**src/rtl/fetch_unit_if.sv**
```systemverilog
// Bundle between the fetch stage, instruction memory and the control decoder.
// The fetch unit takes the master side; memory and decoder models take the slave side.
`timescale 1ns/1ps
interface fetch_unit_if;
    logic        imem_req;
    logic [31:0] imem_addr;
    logic        imem_ready;
    logic        imem_rvalid;
    logic [31:0] imem_rdata;
    logic [31:0] instr;
    logic [31:0] instr_pc;
    logic [31:0] instr_pc4;
    logic        instr_valid;
    logic        instr_ready;
    logic        pc_sel;
    logic [31:0] br_target;
    logic        fetch_fault;

    modport master (
        output imem_req, imem_addr,
        input  imem_ready, imem_rvalid, imem_rdata,
        output instr, instr_pc, instr_pc4, instr_valid,
        input  instr_ready, pc_sel, br_target,
        output fetch_fault
    );

    modport slave (
        input  imem_req, imem_addr,
        output imem_ready, imem_rvalid, imem_rdata,
        input  instr, instr_pc, instr_pc4, instr_valid,
        output instr_ready, pc_sel, br_target,
        input  fetch_fault
    );
endinterface

```
**src/rtl/fetch_unit.sv**
```systemverilog
// KLP32 instruction fetch stage: one outstanding word read, valid/ready hand-off to decode.
// Optional FETCH_MISALIGN_TRAP_EN turns misaligned redirect targets into a sticky TRAP.
`timescale 1ns/1ps
module fetch_unit #(
    parameter logic [31:0] RESET_PC = 32'h0000_0000
) (
    input  logic         clk,
    input  logic         rst,
    fetch_unit_if.master bus
);

    typedef enum logic [1:0] {
        FETCH = 2'd0,
        WAIT  = 2'd1,
        HOLD  = 2'd2,
        TRAP  = 2'd3
    } state_t;

    state_t      state, state_n;
    logic [31:0] pc, pc_n;
    logic        kill, kill_n;
    logic [31:0] instr_q, instr_n;
    logic [31:0] ipc_q, ipc_n;
    logic [31:0] ipc4_q, ipc4_n;
    logic        valid_q, valid_n;
    logic        req;
    logic        redirect;
    logic [31:0] redirect_pc;
`ifdef FETCH_MISALIGN_TRAP_EN
    logic        fault_q, fault_n;
    logic        misaligned;

    assign misaligned = |bus.br_target[1:0];
`endif

    assign redirect    = bus.pc_sel && (state != TRAP);
    assign redirect_pc = bus.br_target & ~32'h3;
    assign req         = !rst && (state == FETCH) && !bus.pc_sel;

    always_ff @(posedge clk) begin
        if (rst) begin
            state   <= FETCH;
            pc      <= RESET_PC;
            kill    <= 1'b0;
            instr_q <= 32'h0;
            ipc_q   <= 32'h0;
            ipc4_q  <= 32'h0;
            valid_q <= 1'b0;
`ifdef FETCH_MISALIGN_TRAP_EN
            fault_q <= 1'b0;
`endif
        end else begin
            state   <= state_n;
            pc      <= pc_n;
            kill    <= kill_n;
            instr_q <= instr_n;
            ipc_q   <= ipc_n;
            ipc4_q  <= ipc4_n;
            valid_q <= valid_n;
`ifdef FETCH_MISALIGN_TRAP_EN
            fault_q <= fault_n;
`endif
        end
    end

    always_comb begin
        state_n = state;
        pc_n    = pc;
        kill_n  = kill;
        instr_n = instr_q;
        ipc_n   = ipc_q;
        ipc4_n  = ipc4_q;
        valid_n = valid_q;
`ifdef FETCH_MISALIGN_TRAP_EN
        fault_n = fault_q;
`endif

        case (state)
            FETCH: begin
                if (req && bus.imem_ready) begin
                    state_n = WAIT;
                end
            end
            WAIT: begin
                if (bus.imem_rvalid) begin
                    if (!kill && !bus.pc_sel) begin
                        instr_n = bus.imem_rdata;
                        ipc_n   = pc;
                        ipc4_n  = pc + 32'd4;
                        valid_n = 1'b1;
                        state_n = HOLD;
                    end else begin
                        kill_n  = 1'b0;
                        state_n = FETCH;
                    end
                end else if (bus.pc_sel) begin
                    // Response still in flight: remember to drop it when it lands.
                    kill_n = 1'b1;
                end
            end
            HOLD: begin
                if (valid_q && bus.instr_ready) begin
                    pc_n    = pc + 32'd4;
                    valid_n = 1'b0;
                    state_n = FETCH;
                end
            end
            TRAP: begin
            end
            default: begin
                state_n = FETCH;
            end
        endcase

        // A redirect overrides whatever the state handling chose for pc/valid.
        if (redirect) begin
            valid_n = 1'b0;
`ifdef FETCH_MISALIGN_TRAP_EN
            if (misaligned) begin
                state_n = TRAP;
                fault_n = 1'b1;
                kill_n  = 1'b0;
            end else
`endif
            begin
                pc_n = redirect_pc;
                if (state == HOLD) begin
                    state_n = FETCH;
                end
            end
        end
    end

    assign bus.imem_req    = req;
    assign bus.imem_addr   = pc;
    assign bus.instr       = instr_q;
    assign bus.instr_pc    = ipc_q;
    assign bus.instr_pc4   = ipc4_q;
    assign bus.instr_valid = valid_q;
`ifdef FETCH_MISALIGN_TRAP_EN
    assign bus.fetch_fault = fault_q;
`else
    assign bus.fetch_fault = 1'b0;
`endif

endmodule

```
**src/flat_wrapper.sv**
```systemverilog
// flat-port wrapper written by rule: the top's interface ports become plain ports
module fetch_unit_flat 
#(
    parameter logic [31:0] RESET_PC = 32'h0000_0000
)
  (clk, rst, bus_imem_req, bus_imem_addr, bus_imem_ready, bus_imem_rvalid, bus_imem_rdata, bus_instr, bus_instr_pc, bus_instr_pc4, bus_instr_valid, bus_instr_ready, bus_pc_sel, bus_br_target, bus_fetch_fault);
  fetch_unit_if bus_i ();
  input  logic clk;
  input  logic rst;
  output wire logic [$bits(bus_i.imem_req)-1:0] bus_imem_req;
  output wire logic [$bits(bus_i.imem_addr)-1:0] bus_imem_addr;
  input wire logic [$bits(bus_i.imem_ready)-1:0] bus_imem_ready;
  input wire logic [$bits(bus_i.imem_rvalid)-1:0] bus_imem_rvalid;
  input wire logic [$bits(bus_i.imem_rdata)-1:0] bus_imem_rdata;
  output wire logic [$bits(bus_i.instr)-1:0] bus_instr;
  output wire logic [$bits(bus_i.instr_pc)-1:0] bus_instr_pc;
  output wire logic [$bits(bus_i.instr_pc4)-1:0] bus_instr_pc4;
  output wire logic [$bits(bus_i.instr_valid)-1:0] bus_instr_valid;
  input wire logic [$bits(bus_i.instr_ready)-1:0] bus_instr_ready;
  input wire logic [$bits(bus_i.pc_sel)-1:0] bus_pc_sel;
  input wire logic [$bits(bus_i.br_target)-1:0] bus_br_target;
  output wire logic [$bits(bus_i.fetch_fault)-1:0] bus_fetch_fault;
  assign bus_imem_req = bus_i.imem_req;
  assign bus_imem_addr = bus_i.imem_addr;
  assign bus_i.imem_ready = bus_imem_ready;
  assign bus_i.imem_rvalid = bus_imem_rvalid;
  assign bus_i.imem_rdata = bus_imem_rdata;
  assign bus_instr = bus_i.instr;
  assign bus_instr_pc = bus_i.instr_pc;
  assign bus_instr_pc4 = bus_i.instr_pc4;
  assign bus_instr_valid = bus_i.instr_valid;
  assign bus_i.instr_ready = bus_instr_ready;
  assign bus_i.pc_sel = bus_pc_sel;
  assign bus_i.br_target = bus_br_target;
  assign bus_fetch_fault = bus_i.fetch_fault;
  fetch_unit #(.RESET_PC(RESET_PC)) u_core (.clk(clk), .rst(rst), .bus(bus_i));
endmodule
```
**config.mk**
```make
export PLATFORM = ihp-sg13g2
export DESIGN_NAME = fetch_unit_flat
export DESIGN_NICKNAME = d
export VERILOG_FILES = /design/src/rtl/fetch_unit_if.sv /design/src/rtl/fetch_unit.sv /design/src/flat_wrapper.sv
export SDC_FILE = /design/constraint.sdc
export NUM_CORES = 1
export LEC_CHECK = 0
export ABC_CLOCK_PERIOD_IN_PS = 1550
export BUFFER_PORTS_ARGS = -buffer_cell sg13g2_buf_2
export CELL_PAD_IN_SITES_DETAIL_PLACEMENT = 1
export CELL_PAD_IN_SITES_GLOBAL_PLACEMENT = 1
export CORE_MARGIN = 25
export CORE_UTILIZATION = 42
export CTS_BUF_LIST = sg13g2_buf_2
export DETAILED_ROUTE_END_ITERATION = 10
export PLACE_DENSITY = 0.8
export SKIP_LAST_GASP = 1
export SLEW_MARGIN = 20
export SYNTH_ARGS = -nofsm -noshare
export SYNTH_HDL_FRONTEND = slang
export SYNTH_SLANG_ARGS = --single-unit
```
**constraint.sdc**
```tcl
create_clock -name clk -period 1.55 [get_ports clk]
set_input_delay 0.0775 -clock clk [delete_from_list [all_inputs] [get_ports clk]]
set_output_delay 0.0775 -clock clk [all_outputs]
set_load 0.01 [all_outputs]
```
; Yosys cells after proc, flatten, opt, wreduce, memory -nomap -nowiden
; Cells that the tools add are included.
[word_totals]
reg_bits = 132
output_inout_bits = 131
[classes]
muxes = 17
eq_ne = 7
reduce_logical = 20
n_addsub = 1
[ops]
columns = op, n
row1 = 32-bit 2-to-1 mux, 3
row2 = 32-bit by 3-bit adder with 32-bit output (second input constant), 1
row3 = 2-bit 2-to-1 mux, 6
row4 = 2-bit nonzero test, 4
row5 = 1-bit logical AND, 6
row6 = 1-bit 2-to-1 mux, 6
row7 = 2-bit inequality test (second input constant), 3
row8 = 2-bit case mux with 3 select lines, 1
row9 = 3-bit AND reduction, 2
row10 = 2-bit by 1-bit inequality test with 1-bit output (second input constant), 2
row11 = 2-bit AND reduction, 2
row12 = 4-bit AND reduction, 1
row13 = 1-bit zero test, 3
row14 = 2-bit by 1-bit == test with 1-bit output (second input constant), 1
row15 = 2-bit == test (second input constant), 1
row16 = 2-bit zero test, 1
row17 = 1-bit case mux with 2 select lines, 1
row18 = 2-bit OR reduction, 1

; Longest topological paths before layout
; Gate-level depths: netlist of the first run.
[depth]
depth_word = 8
ltp_mapped = 8

; Worst setup path after synthesis of the first run
; Ideal clock, no wire load.
[synth_timing]
path_type = register to register
start = register u_core.pc[11] (netlist: u_core.bus.imem_addr[11])
end = register u_core.pc[25] (netlist: u_core.bus.imem_addr[25])
stages_incl_launch_ff = 8
arrival_ps = 1261
setup_slack_ps = 169
path_buffers = 2
period_less_slack_ps = 1381
t_required_ps = 1430
cell_sequence = dfrbpq_1 buf_16 nand4_1 nor4_2 buf_8 nand4_1 nor3_1 nand3b_1
[synth_via]
elab_chain_len = 4
[synth_lines]
columns = item, line
row1 = start: declaration, fetch_unit.sv:20  ; logic [31:0] pc, pc_n;
row2 = start signal: assignment, fetch_unit.sv:54  ; pc <= pc_n;
row3 = 32-bit by 3-bit adder with 32-bit output, fetch_unit.sv:103  ; pc_n = pc + 32'd4;
row4 = 32-bit 2-to-1 mux, fetch_unit.sv:102  ; if (valid_q && bus.instr_ready) begin
row5 = 32-bit 2-to-1 mux, fetch_unit.sv:78  ; case (state)
row6 = 32-bit 2-to-1 mux, fetch_unit.sv:116  ; if (redirect) begin
; No other way between the ends. The select of a mux whose other input is x is not followed.
; A chain may end at the register's enable or synchronous reset.

; Worst setup path after layout of the first run
[layout_timing]
start = register u_core.state[1]
end = register u_core.state[0]
[layout_via]
elab_chain_len = 8
elab_cells_between_ends = 12
cone_classes = eq/ne: 3 / mux: 4 / reduce/logical: 5
[layout_lines]
columns = item, line
row1 = start: declaration, fetch_unit.sv:19  ; state_t state, state_n;
row2 = start signal: assignment, fetch_unit.sv:53  ; state <= state_n;
row3 = 2-bit zero test, "fetch_unit.sv:38, fetch_unit.sv:78"
row4 = 1-bit logical AND (2 in a row), fetch_unit.sv:38  ; assign req = !rst && (state == FETCH) && !bus.pc_sel;
row5 = 1-bit logical AND, fetch_unit.sv:80  ; if (req && bus.imem_ready) begin
row6 = 2-bit 2-to-1 mux, fetch_unit.sv:80
row7 = 2-bit case mux with 3 select lines, fetch_unit.sv:78
row8 = 2-bit 2-to-1 mux, fetch_unit.sv:127  ; if (state == HOLD) begin
row9 = 2-bit 2-to-1 mux (*), fetch_unit.sv:116
; Mark *: on every way between the ends. The rest lies on a longest branch, timed or not.

==> run_results.csv, run 1 <==
group,metric,value,unit
power,combPwrFrac,9.1,%
setup_path,path_class,"flip-flop to flip-flop",
floorplanning,core,27070,sq um
clock_network,cts_inserted_buffers,49,
placed_design,dp_cells,1067,
detailed_routing,routed_via_density,5.474,
detailed_routing,wire_per_inst,29.25,microns
grt,grt_pass1_wl,52.01,mm
timing,max_freq,662.8,MHz
yosys,ys.flop_type,"dfrbpq_1",
clock_network,htree_levels,5,
yosys,synth.yosys.seq_area_share,52.67,%
detailed_routing,drtIter0Drc,354,
timing,worst_pin_slew,0.3901,ns
yosys,yosysUniqueCellTypes,38,
grt,antenna_found_initial,0,
floorplanning,n_tap_cell,0,
yosys,synth_common_cells,"nand2_1, dfrbpq_1, a21oi_1",
clock_network,clk_pin_slew_worst_paths,0.07,ns
clock_network,clock_tree.buffer_depth,3,
detailed_routing,firstDrtPassIters,4,
timing,drv_slew,0,
placed_design,routabilityCongestion,0.5553,
cells_and_area,final_cells,1191,
yosys,netlist_top_cells_area,"dfrbpq_1, nand2_1, a21oi_1, buf_1, o21ai_1",
yosys,postSynthAreaPerCell,16.32,sq um
yosys,synth_top_cell_by_area,"dfrbpq_1",
flow_run,drv_cap,0,
detailed_routing,postRouteAntennaNets,0,
timing,setup_viol,0,
setup_path,end_kind,"flip-flop",
grt,overflow,0,
floorplanning,boundaryPins,201,
clock_network,cts_tree,"built",
power,power.internal,5.386,mW
yosys,yosys_warnings,1,
timing,fin_crit_sh,97.34,%
timing,fin_skew,0.02118,ns
yosys,synth_seq_cells,126,
outcome,outcome,"complete, but fails checks",
grt,grt_max_degree,17,
floorplanning,rows,43,
detailed_routing,drc,0,
setup_path,cp_max_fo,5,
setup_path,startpoint_type,"flip-flop",
power,leakage,650.6,nW
outcome,violations,"max-fanout violations",
cells_and_area,final_layout_size_suffix_gt1_share,22.25,%
placed_design,dp_hpwl,26.10,mm
clock_network,cts_num_sinks,126,
grt,grt_use_total,9.694,%
timing,min_period,1.509,ns
yosys,synthMostInstantiatedCell,"nand2_1",
clock_network,cts-root-buf,"buf_2",
setup_path,cp_data_arrival_time,1.82,ns
cells_and_area,syn_to_final_growth,36.97,%
power,p_per_area,410.7,nW/um^2
detailed_routing,drt_wl_total,34.83,mm
placed_design,io_buffers,191,
setup_path,ff2ff_path_depth,6,
clock_network,clk_latency,0.44,ns
worst_hold_path,hp-class,"primary input to flip-flop",
timing,rsz0062_at_grt,"no",
power,power.share.clock,22.2,%
timing,drv_fanout,1,
detailed_routing,via_count,6520,
timing,hold_viol_final,0,
timing,slew_headroom,84.44,%
power,power_switching,1.206,mW
power,ir_drop,0.005660,V
floorplanning,initial_core_util,43.29,%
yosys,synth_top_area_share,52.67,%
worst_hold_path,holdPathStages,4,
cells_and_area,antenna_cells,0,
yosys,synthesis.area,11720,sq um
timing,tns,0,ns
yosys,synthCells,718,
setup_path,worstPathRequired,1.86,ns
power,power_switching_share,18.29,%
cells_and_area,fin_nets,1261,
floorplanning,die_height,217.1,microns
floorplanning,die_w,217.1,microns
power,sequentialPowerShare,68.7,%
grt,grt_pass1_vias,7019,
floorplanning,fp.dieArea,47110,sq um
==> path summary, 6_finish.rpt <==
check,from,to,slack (ns)
worst max-delay path,u_core.state[1],u_core.state[0],0.04
worst min-delay path,bus_imem_rdata[14],u_core.bus.instr[14],0.19
worst max register to register,u_core.state[1],u_core.state[0],0.04
worst min register to register,u_core.bus.instr_pc[2],u_core.bus.instr_pc[2],0.30
==> layout by cell type, fill, tap and decap left out, types with 9 or more instances in the layout <==
cell           instances
a22oi_1               18
xnor2_1                9
nand4_1               16
nor2_1                34
a21oi_1               98
nand3_1               20
o21ai_1               46
dfrbpq_1             126
a221oi_1              12
dlygate4sd3_1         70
inv_1                 13
nand2_1              141
nor3_1                25
buf_2                252
and2_1                 9
buf_1                 97
tiehi                126
xor2_1                15
==> cells by family after synthesis <==
| logic type | share of synthesized area (%) |
|---|---|
| buffers and inverters | 7.942 |
| AND/OR/NAND/NOR | 21.36 |
| multiplexers | 0.3096 |
| flip-flops | 52.67 |
| AO/OA/AOI/OAI | 14.62 |
| other | 0.1238 |
| XOR/XNOR | 2.972 |
==> layer usage <==
metal	vias to the layer above	routed length, microns	part of all wire (%)	track usage [%]
Metal2	3049	18250	52	23.81
Metal1	3369	-	-	-
Metal3	102	15930	46	15.71
Metal5	-	0	0	0
Metal4	0	656	1.9	0.1104
==> power by group through the flow <==
stage	Sequential (mW)	Clock (mW)	Combinational, mW
2_1_floorplan	4.60	0	0.262
3_3_place_gp	4.59	0	0.466
3_5_place_dp	4.59	0	0.472
4_1_cts	4.53	1.47	0.586
5_1_grt	4.53	1.65	0.660
6_report	4.53	1.47	0.599
==> critical path, cell delays in order, from the launching register on <==
cell,delay [ns]
dfrbpq_1,0.22
buf_2,0.12
nor2_1,0.07
a21oi_1,0.07
dlygate4sd3_1,0.39
nor3_1,0.11
dlygate4sd3_1,0.40
==> stage by stage <==
| step | setup slack [ns] | util [%] | cell area, sq um | power [mW] | hold slack, ns |
|---|---|---|---|---|---|
| detailed placement | 0.09950 | 53.21 | 14400 | 5.065 | 0.2535 |
| global placement | 0.1404 | 53.21 | 14400 | 5.056 | 0.2444 |
| floorplan | 0.1690 | - | 12670 | 4.863 | 0.1833 |
| global route | 0.001899 | 59.30 | 16050 | 6.833 | 0.1200 |
| finish | 0.04124 | 59.30 | 16050 | 6.593 | 0.1893 |
| CTS | 0.06964 | 59.11 | 16000 | 6.582 | 0.1666 |
==> timing repair <==
| item | CTS | global route |
|---|---|---|
| gates resized for setup | 0 | 3 |
| hold buffers | 70 | 0 |
| endpoints found under the hold margin | 67 | 0 |
| setup endpoints to repair | 0 | 13 |
| setup buffers | 0 | 3 |
==> area by class of cell <==
cell class / instances / area, sq um
Fill cell: 1890 / 11020
Sequential cell: 126 / 6173
Tie cell: 133 / 965.3
Inverter: 12 / 70.76
Clock inverter: 2 / 10.89
Timing Repair Buffer: 374 / 3765
Multi-Input combinational cell: 495 / 4625
Clock buffer: 49 / 444.5
==> registers in the layout, indices dropped and copies added (netlist names) <==
signal / count
u_core.bus.imem_addr: 30
u_core.bus.instr: 32
u_core.bus.instr_pc4: 30
u_core.state: 2
u_core.bus.instr_valid: 1
u_core.kill: 1
u_core.bus.instr_pc: 30
Power figures use the tool's default switching activity.
==> run 2, diff against run 1 <==
--- a/config.mk
+++ b/config.mk
@@ -6,14 +6,15 @@
 export NUM_CORES = 1
 export LEC_CHECK = 0
 export ABC_CLOCK_PERIOD_IN_PS = 1550
-export BUFFER_PORTS_ARGS = -buffer_cell sg13g2_buf_2
 export CELL_PAD_IN_SITES_DETAIL_PLACEMENT = 1
 export CELL_PAD_IN_SITES_GLOBAL_PLACEMENT = 1
 export CORE_MARGIN = 25
-export CORE_UTILIZATION = 42
+export CORE_UTILIZATION = 50
 export CTS_BUF_LIST = sg13g2_buf_2
+export CTS_CLUSTER_DIAMETER = 150
 export DETAILED_ROUTE_END_ITERATION = 10
-export PLACE_DENSITY = 0.8
+export DONT_BUFFER_PORTS = 1
+export PLACE_DENSITY = 0.81
 export SKIP_LAST_GASP = 1
 export SLEW_MARGIN = 20
 export SYNTH_ARGS = -nofsm -noshare
==> run 2 against run 1 <==
Compared with the run above:
- the flow still finishes with violations (max-fanout violations)
- non-clock buffer count is 174 lower
- clock skew is 0.023 ns higher
- worst hold slack got worse by 0.15 ns
- critical path depth is the same
- combinational power is 17% lower
- via count is 3.8% lower
- count of clock-buffer cells in the layout did not move
- register-to-register slack barely moved
- critical endpoint is now u_core.bus.instr_pc4[5]
==> run_results.csv, run 2 (synthesis gave the netlist of run 1 again) <==
group,metric,value,unit
outcome,outcome,"complete, but fails checks",
outcome,violations,"max-fanout violations",
grt,grt.metal2_usage,26.21,%
timing,fin_skew,0.04385,ns
floorplanning,fp.dieArea,41250,sq um
cells_and_area,fin_nets,1087,
floorplanning,die_height,203.1,microns
floorplanning,core,23080,sq um
grt,grt_use_metal4,0.3818,%
setup_path,cp.buffers_inverters,2,
detailed_routing,wl_metal4,1.525,mm
setup_path,cpMaxStageDelayCell,"dlygate4sd3_1",
timing,slew_headroom,84.59,%
timing,worst_pin_slew,0.3863,ns
placed_design,routabilityCongestion,0.5879,
grt,grt_pass1_vias,6377,
cells_and_area,largest_reg_flops,32,
placed_design,place_area,12540,sq um
detailed_routing,routed_via_density,6.165,
grt,grt_use_total,10.75,%
floorplanning,n_tap_cell,0,
detailed_routing,drt_wl_total,35.46,mm
clock_network,cts_num_sinks,126,
setup_path,cpMostUsedCell,"nor3_1",
detailed_routing,metal2_length,18.10,mm
detailed_routing,drc,0,
power,ir_drop,0.01501,V
setup_path,cp_cell_sequence,"nand3b_1, or3_2, buf_1, nor3_1, nor3_1, dlygate4sd3_1",
grt,grt_most_used_layer,"Metal2",
timing,fin_crit_sh,97.14,%
cells_and_area,antenna_cells,0,
cells_and_area,final_layout_size_suffix_gt1_share,8.161,%
grt,overflow,0,
timing,min_period,1.506,ns
cells_and_area,final_common_cell,"nand2_1",
clock_network,clk_latency,0.46,ns
timing,hold_viol_final,0,
timing,max_freq,664.1,MHz
timing,setup_viol,0,
power,leakage,496.0,nW
grt,grt_pass1_wl,49.78,mm
setup_path,critical-path-top-delay-family,"simple AND/OR/NAND/NOR gates",
timing,drv_slew,0,
setup_path,cp_data_arrival_time,1.82,ns
worst_hold_path,hp-class,"primary input to flip-flop",
setup_path,worstPathRequired,1.87,ns
clock_network,cts_tree,"built",
grt,grt_max_degree,106,
placed_design,io_buffers,0,
power,power,6.538,mW
timing,rsz0062_at_grt,"yes",
setup_path,end_kind,"flip-flop",
power,p_per_area,445.1,nW/um^2
detailed_routing,via_count,6270,
flow_run,drv_cap,0,
floorplanning,boundaryPins,201,
clock_network,cts_inserted_buffers,49,
cells_and_area,final_cells,1017,
detailed_routing,drtIter0Drc,516,
setup_path,cp_max_fo,7,
floorplanning,die_w,203.1,microns
floorplanning,rows,40,
placed_design,dp_hpwl,24.61,mm
cells_and_area,syn_to_final_growth,25.31,%
grt,antenna_found_initial,0,
timing,drv_fanout,2,
placed_design,dp_cells,862,
clock_network,htree_levels,5,
clock_network,cts-root-buf,"buf_2",
grt,gr-usage-metal3,17.37,%
detailed_routing,metal3_length,15.78,mm
clock_network,clock_tree.buffer_depth,3,
clock_network,clk_pin_slew_worst_paths,0.06,ns
cells_and_area,design_area,14690,sq um
setup_path,path_class,"flip-flop to flip-flop",
detailed_routing,wire_per_inst,34.86,microns
setup_path,startpoint_type,"flip-flop",
cells_and_area,layout_common_cells,"nand2_1, tiehi, dfrbpq_1, a21oi_1, buf_1",
floorplanning,initial_core_util,50.79,%
setup_path,slowest_delay,0.39,ns
detailed_routing,postRouteAntennaNets,0,
detailed_routing,firstDrtPassIters,4,
==> run 2: cell types whose count changed in the layout (fill, tap and decap cells not counted), sizes merged <==
cell         previous run  this run
buf                   353       159
dlygate4sd3            70        90
==> run 2: power by group <==
part	internal (mW)	switching, mW
combinational	0.209	0.287
clock	0.624	0.872
sequential	4.49	0.0598
==> run 2: worst reg2reg max path, stage by stage (launching register included) <==
cell,delay [ns]
dfrbpq_2,0.22
nand3b_1,0.15
or3_2,0.26
buf_1,0.18
nor3_1,0.15
nor3_1,0.06
dlygate4sd3_1,0.39
==> run 2: metal layers <==
layer / vias to the layer above / share of wire, %
Metal5: - / 0.14
Metal3: 208 / 45
Metal4: 5 / 4.3
Metal1: 3024 / -
Metal2: 3033 / 51
==> run 2: repair_timing <==
item / in CTS / in global routing
gates resized for setup: 0 / 17
endpoints found under the setup margin: 0 / 34
setup buffers: 0 / 13
hold buffers: 65 / 26
endpoints found under the hold margin: 109 / 80
==> run 2: per-stage QoR <==
stage	hold WS, ns	setup TNS [ns]	util (%)	setup WS (ns)
6_report	0.03901	0	63.64	0.04429
5_1_grt	0.01485	-0.09601	63.64	-0.03793
4_1_cts	-0.2859	0	60.89	0.01154
3_5_place_dp	0.1688	0	54.32	0.05121
3_3_place_gp	0.1730	0	54.32	0.1237
2_1_floorplan	0.1833	0	-	0.1690
==> run 2: path summary, 6_finish.rpt <==
path,depth (start not counted),startpoint,slack [ns],endpoint
max,6,u_core.state[1],0.04,u_core.bus.instr_pc4[5]
min,2,rst,0.04,u_core.bus.instr_pc[12]
max reg2reg,6,u_core.state[1],0.04,u_core.bus.instr_pc4[5]
min reg2reg,2,u_core.bus.instr_pc[27],0.34,u_core.bus.instr_pc[27]
==> run 2: cell type report <==
type	count	area, sq um
clock buffer	49	444.5
tie	133	965.3
clock inverter	2	10.89
multi-input combinational	495	4648
timing repair buffer	200	2371
inverter	12	70.76
fill	1518	8392
sequential	126	6176
==> run 3, diff against run 2 <==
--- a/config.mk
+++ b/config.mk
@@ -5,16 +5,17 @@
 export SDC_FILE = /design/constraint.sdc
 export NUM_CORES = 1
 export LEC_CHECK = 0
+export ABC_AREA = 1
 export ABC_CLOCK_PERIOD_IN_PS = 1550
 export CELL_PAD_IN_SITES_DETAIL_PLACEMENT = 1
 export CELL_PAD_IN_SITES_GLOBAL_PLACEMENT = 1
 export CORE_MARGIN = 25
-export CORE_UTILIZATION = 50
+export CORE_UTILIZATION = 49
 export CTS_BUF_LIST = sg13g2_buf_2
 export CTS_CLUSTER_DIAMETER = 150
 export DETAILED_ROUTE_END_ITERATION = 10
 export DONT_BUFFER_PORTS = 1
-export PLACE_DENSITY = 0.81
+export PLACE_DENSITY = 0.8
 export SKIP_LAST_GASP = 1
 export SLEW_MARGIN = 20
 export SYNTH_ARGS = -nofsm -noshare
==> run 3 against run 2 <==
Compared with the run above:
- the run ends with negative hold slack, max-fanout violations unresolved
- first-iteration DRC count fell by 2.5%
- die area decreased by 5.9%
- final cell count fell by 8.5%
- synthesized cell count fell by 10%
- flip-flop and latch count unchanged
- worst hold slack worse by 0.35 ns
- non-clock buffer count decreased by 45
- count of clock-buffer cells in the layout did not move
- via count fell by 13%
- total power is 2.1% lower
- sequential share of layout area is 4.6 points higher
- global-route usage shrank 0.19 points
==> run_results.csv, run 3 <==
group,metric,value,unit
detailed_routing,drtIter0Drc,503,
placed_design,place_ws,-0.03682,ns
floorplanning,core,21030,sq um
power,power.internal,5.243,mW
clock_network,cts_inserted_buffers,49,
grt,grt_pass1_wl,45.53,mm
floorplanning,boundaryPins,201,
yosys,synth_top_cell_by_area,"dfrbpq_1",
cells_and_area,final_layout_size_suffix_gt1_share,9.452,%
clock_network,clk_pin_slew_worst_paths,0.06,ns
cells_and_area,largest_reg_flops,32,
setup_path,cp_max_fo,4,
power,power.share.clock,23.2,%
setup_path,cp_cell_sequence,"inv_1, nor4_1, nand4_1, buf_2, nor3_2, nand2_1, nand2_2, nand3_1, a21oi_2",
timing,slew_headroom,83.67,%
timing,worst_slack,0.03084,ns
clock_network,cts_num_sinks,126,
worst_hold_path,holdPathStages,1,
setup_path,ff2ff_path_depth,9,
grt,grt_max_degree,34,
grt,grt_pass1_vias,5751,
setup_path,cpMaxStageDelayCell,"nor4_1",
cells_and_area,final_common_cell,"tiehi",
cells_and_area,layout_common_cells,"tiehi, dfrbpq_1, a21oi_1, o21ai_1, inv_1",
floorplanning,fp.dieArea,38810,sq um
timing,setup_viol,0,
placed_design,dp_hpwl,22.87,mm
yosys,synth_seq_cells,126,
outcome,violations,"negative hold slack, max-fanout violations",
yosys,synthMostInstantiatedCell,"dfrbpq_1",
yosys,netlist_top_cells_area,"dfrbpq_1, a21oi_1, o21ai_1, inv_1, buf_1",
cells_and_area,antenna_cells,0,
worst_hold_path,hp-class,"primary input to flip-flop",
timing,fin_crit_sh,98.01,%
setup_path,worstReg2RegEnd,"u_core.bus.imem_addr[30]",
power,p_per_area,483.2,nW/um^2
timing,worst_pin_slew,0.4095,ns
timing,min_period,1.519,ns
clock_network,clock_tree.buffer_depth,3,
yosys,synth_common_cells,"dfrbpq_1, a21oi_1, o21ai_1",
floorplanning,rows,38,
power,leakage,443.8,nW
power,combPwrFrac,5.9,%
power,power_switching,1.156,mW
outcome,outcome,"complete, but fails checks",
clock_network,cts_tree,"built",
detailed_routing,routed_via_density,5.876,
power,sequentialPowerShare,70.9,%
power,ir_drop,0.004629,V
floorplanning,initial_core_util,50.36,%
detailed_routing,via_count,5471,
yosys,synth.yosys.seq_area_share,58.29,%
cells_and_area,final_core_util,62.98,%
grt,grt_use_total,10.55,%
timing,drv_slew,0,
cells_and_area,syn_to_final_growth,25.05,%
detailed_routing,firstDrtPassIters,4,
yosys,postSynthAreaPerCell,16.42,sq um
floorplanning,die_height,197.0,microns
power,power_switching_share,18.06,%
timing,hold_viol_final,26,
timing,max_freq,658.3,MHz
worst_hold_path,hold_path.startpoint,"rst",
placed_design,io_buffers,0,
yosys,yosys_warnings,1,
worst_hold_path,hold_path_end,"u_core.bus.imem_addr[16]",
timing,drv_fanout,1,
yosys,synth_top_area_share,58.29,%
placed_design,routabilityCongestion,0.5863,
timing,rsz0062_at_grt,"yes",
setup_path,end_kind,"flip-flop",
detailed_routing,drc,0,
clock_network,cts-root-buf,"buf_2",
yosys,synthesis.area,10590,sq um
clock_network,clk_latency,0.46,ns
flow_run,drv_cap,0,
yosys,yosysUniqueCellTypes,26,
power,power,6.399,mW
timing,whs,-0.3104,ns
setup_path,path_class,"flip-flop to flip-flop",
setup_path,cp_data_arrival_time,1.82,ns
detailed_routing,postRouteAntennaNets,0,
floorplanning,die_w,197.0,microns
setup_path,reg2reg_from,"u_core.bus.imem_addr[15]",
clock_network,htree_levels,5,
yosys,synthCells,645,
timing,fin_skew,0.03290,ns
setup_path,slowest_delay,0.28,ns
floorplanning,n_tap_cell,0,
detailed_routing,wire_per_inst,33.32,microns
setup_path,r2r_slack,0.03,ns
yosys,ys.flop_type,"dfrbpq_1",
setup_path,startpoint_type,"flip-flop",
grt,antenna_found_initial,0,
detailed_routing,drt_wl_total,31.02,mm
grt,overflow,0,
cells_and_area,fin_nets,1001,
setup_path,worstPathRequired,1.85,ns
[run 3: through the flow]
stage / TNS (ns) / instance area (sq um) / cells / hold WS [ns]
2_1_floorplan: 0 / 11540 / 776 / 0.1769
3_3_place_gp: 0 / 11920 / 825 / 0.1564
3_5_place_dp: -0.07285 / 11920 / 825 / 0.1611
4_1_cts: -0.008847 / 13130 / 924 / -0.3020
5_1_grt: -0.8239 / 13240 / 931 / -0.3668
6_report: 0 / 13240 / 931 / -0.3104
[run 3: cell families after synthesis]
logic type | Yosys count | share of synthesized area (%)
AO/OA/AOI/OAI | 250 | 22.21
AND/OR/NAND/NOR | 103 | 8.121
buffers and inverters | 144 | 8.498
other | 2 | 0.1371
XOR/XNOR | 20 | 2.741
flip-flops | 126 | 58.29
[run 3: worst max path at each step]
stage | slack [ns] | endpoint | from | cells after the start
floorplan | 0.08 | u_core.bus.imem_addr[30] | u_core.bus.imem_addr[2] | 11
global placement | 0.09 | u_core.bus.imem_addr[31] | u_core.bus.imem_addr[3] | 10
detailed placement | -0.04 | u_core.bus.imem_addr[31] | u_core.bus.imem_addr[3] | 10
CTS | -0.009 | u_core.bus.imem_addr[30] | u_core.bus.imem_addr[2] | 11
global route | -0.11 | u_core.bus.imem_addr[30] | u_core.bus.imem_addr[3] | 11
finish | 0.03 | u_core.bus.imem_addr[30] | u_core.bus.imem_addr[15] | 9
[run 3: routing by layer]
layer | track usage, % | routed length, microns | vias up | part of all wire, %
Metal2 | 27.28 | 16970 | 2652 | 55
Metal1 | - | - | 2700 | -
Metal5 | 0 | 9 | - | 0.029
Metal3 | 15.98 | 13350 | 117 | 43
Metal4 | 0.2045 | 693 | 2 | 2.2
[run 3: worst max-delay path: cells and delay by family (launching register included)]
kind | cells | cell delay [ns]
AO/OA/AOI/OAI | 1 | 0.08
buffers and inverters | 2 | 0.23
flip-flops | 1 | 0.20
AND/OR/NAND/NOR | 6 | 0.87
[run 3: power groups by stage]
stage | combinational, mW | sequential (mW) | clock, mW
final | 0.377 | 4.54 | 1.49
after global placement | 0.272 | 4.60 | 0
after detailed placement | 0.286 | 4.60 | 0
after floorplan | 0.190 | 4.60 | 0
after CTS | 0.354 | 4.54 | 1.47
after global routing | 0.420 | 4.54 | 1.65
[run 3: final cells by class]
type	count	area (sq um)
fillers	1439	7786
flip-flops and latches	126	6174
multi-input cells	373	3560
repair buffers	155	1582
tie cells	133	965.3
inverters	93	506.2
clock buffers	49	444.5
clock inverters	2	10.89
[run 3: repair_timing]
action,in CTS,in global routing
setup buffers,5,7
gates resized for setup,5,10
pin swaps,6,8
gates cloned,0,0
hold buffers,43,2
endpoints found under the setup margin,6,51
endpoints found under the hold margin,68,28
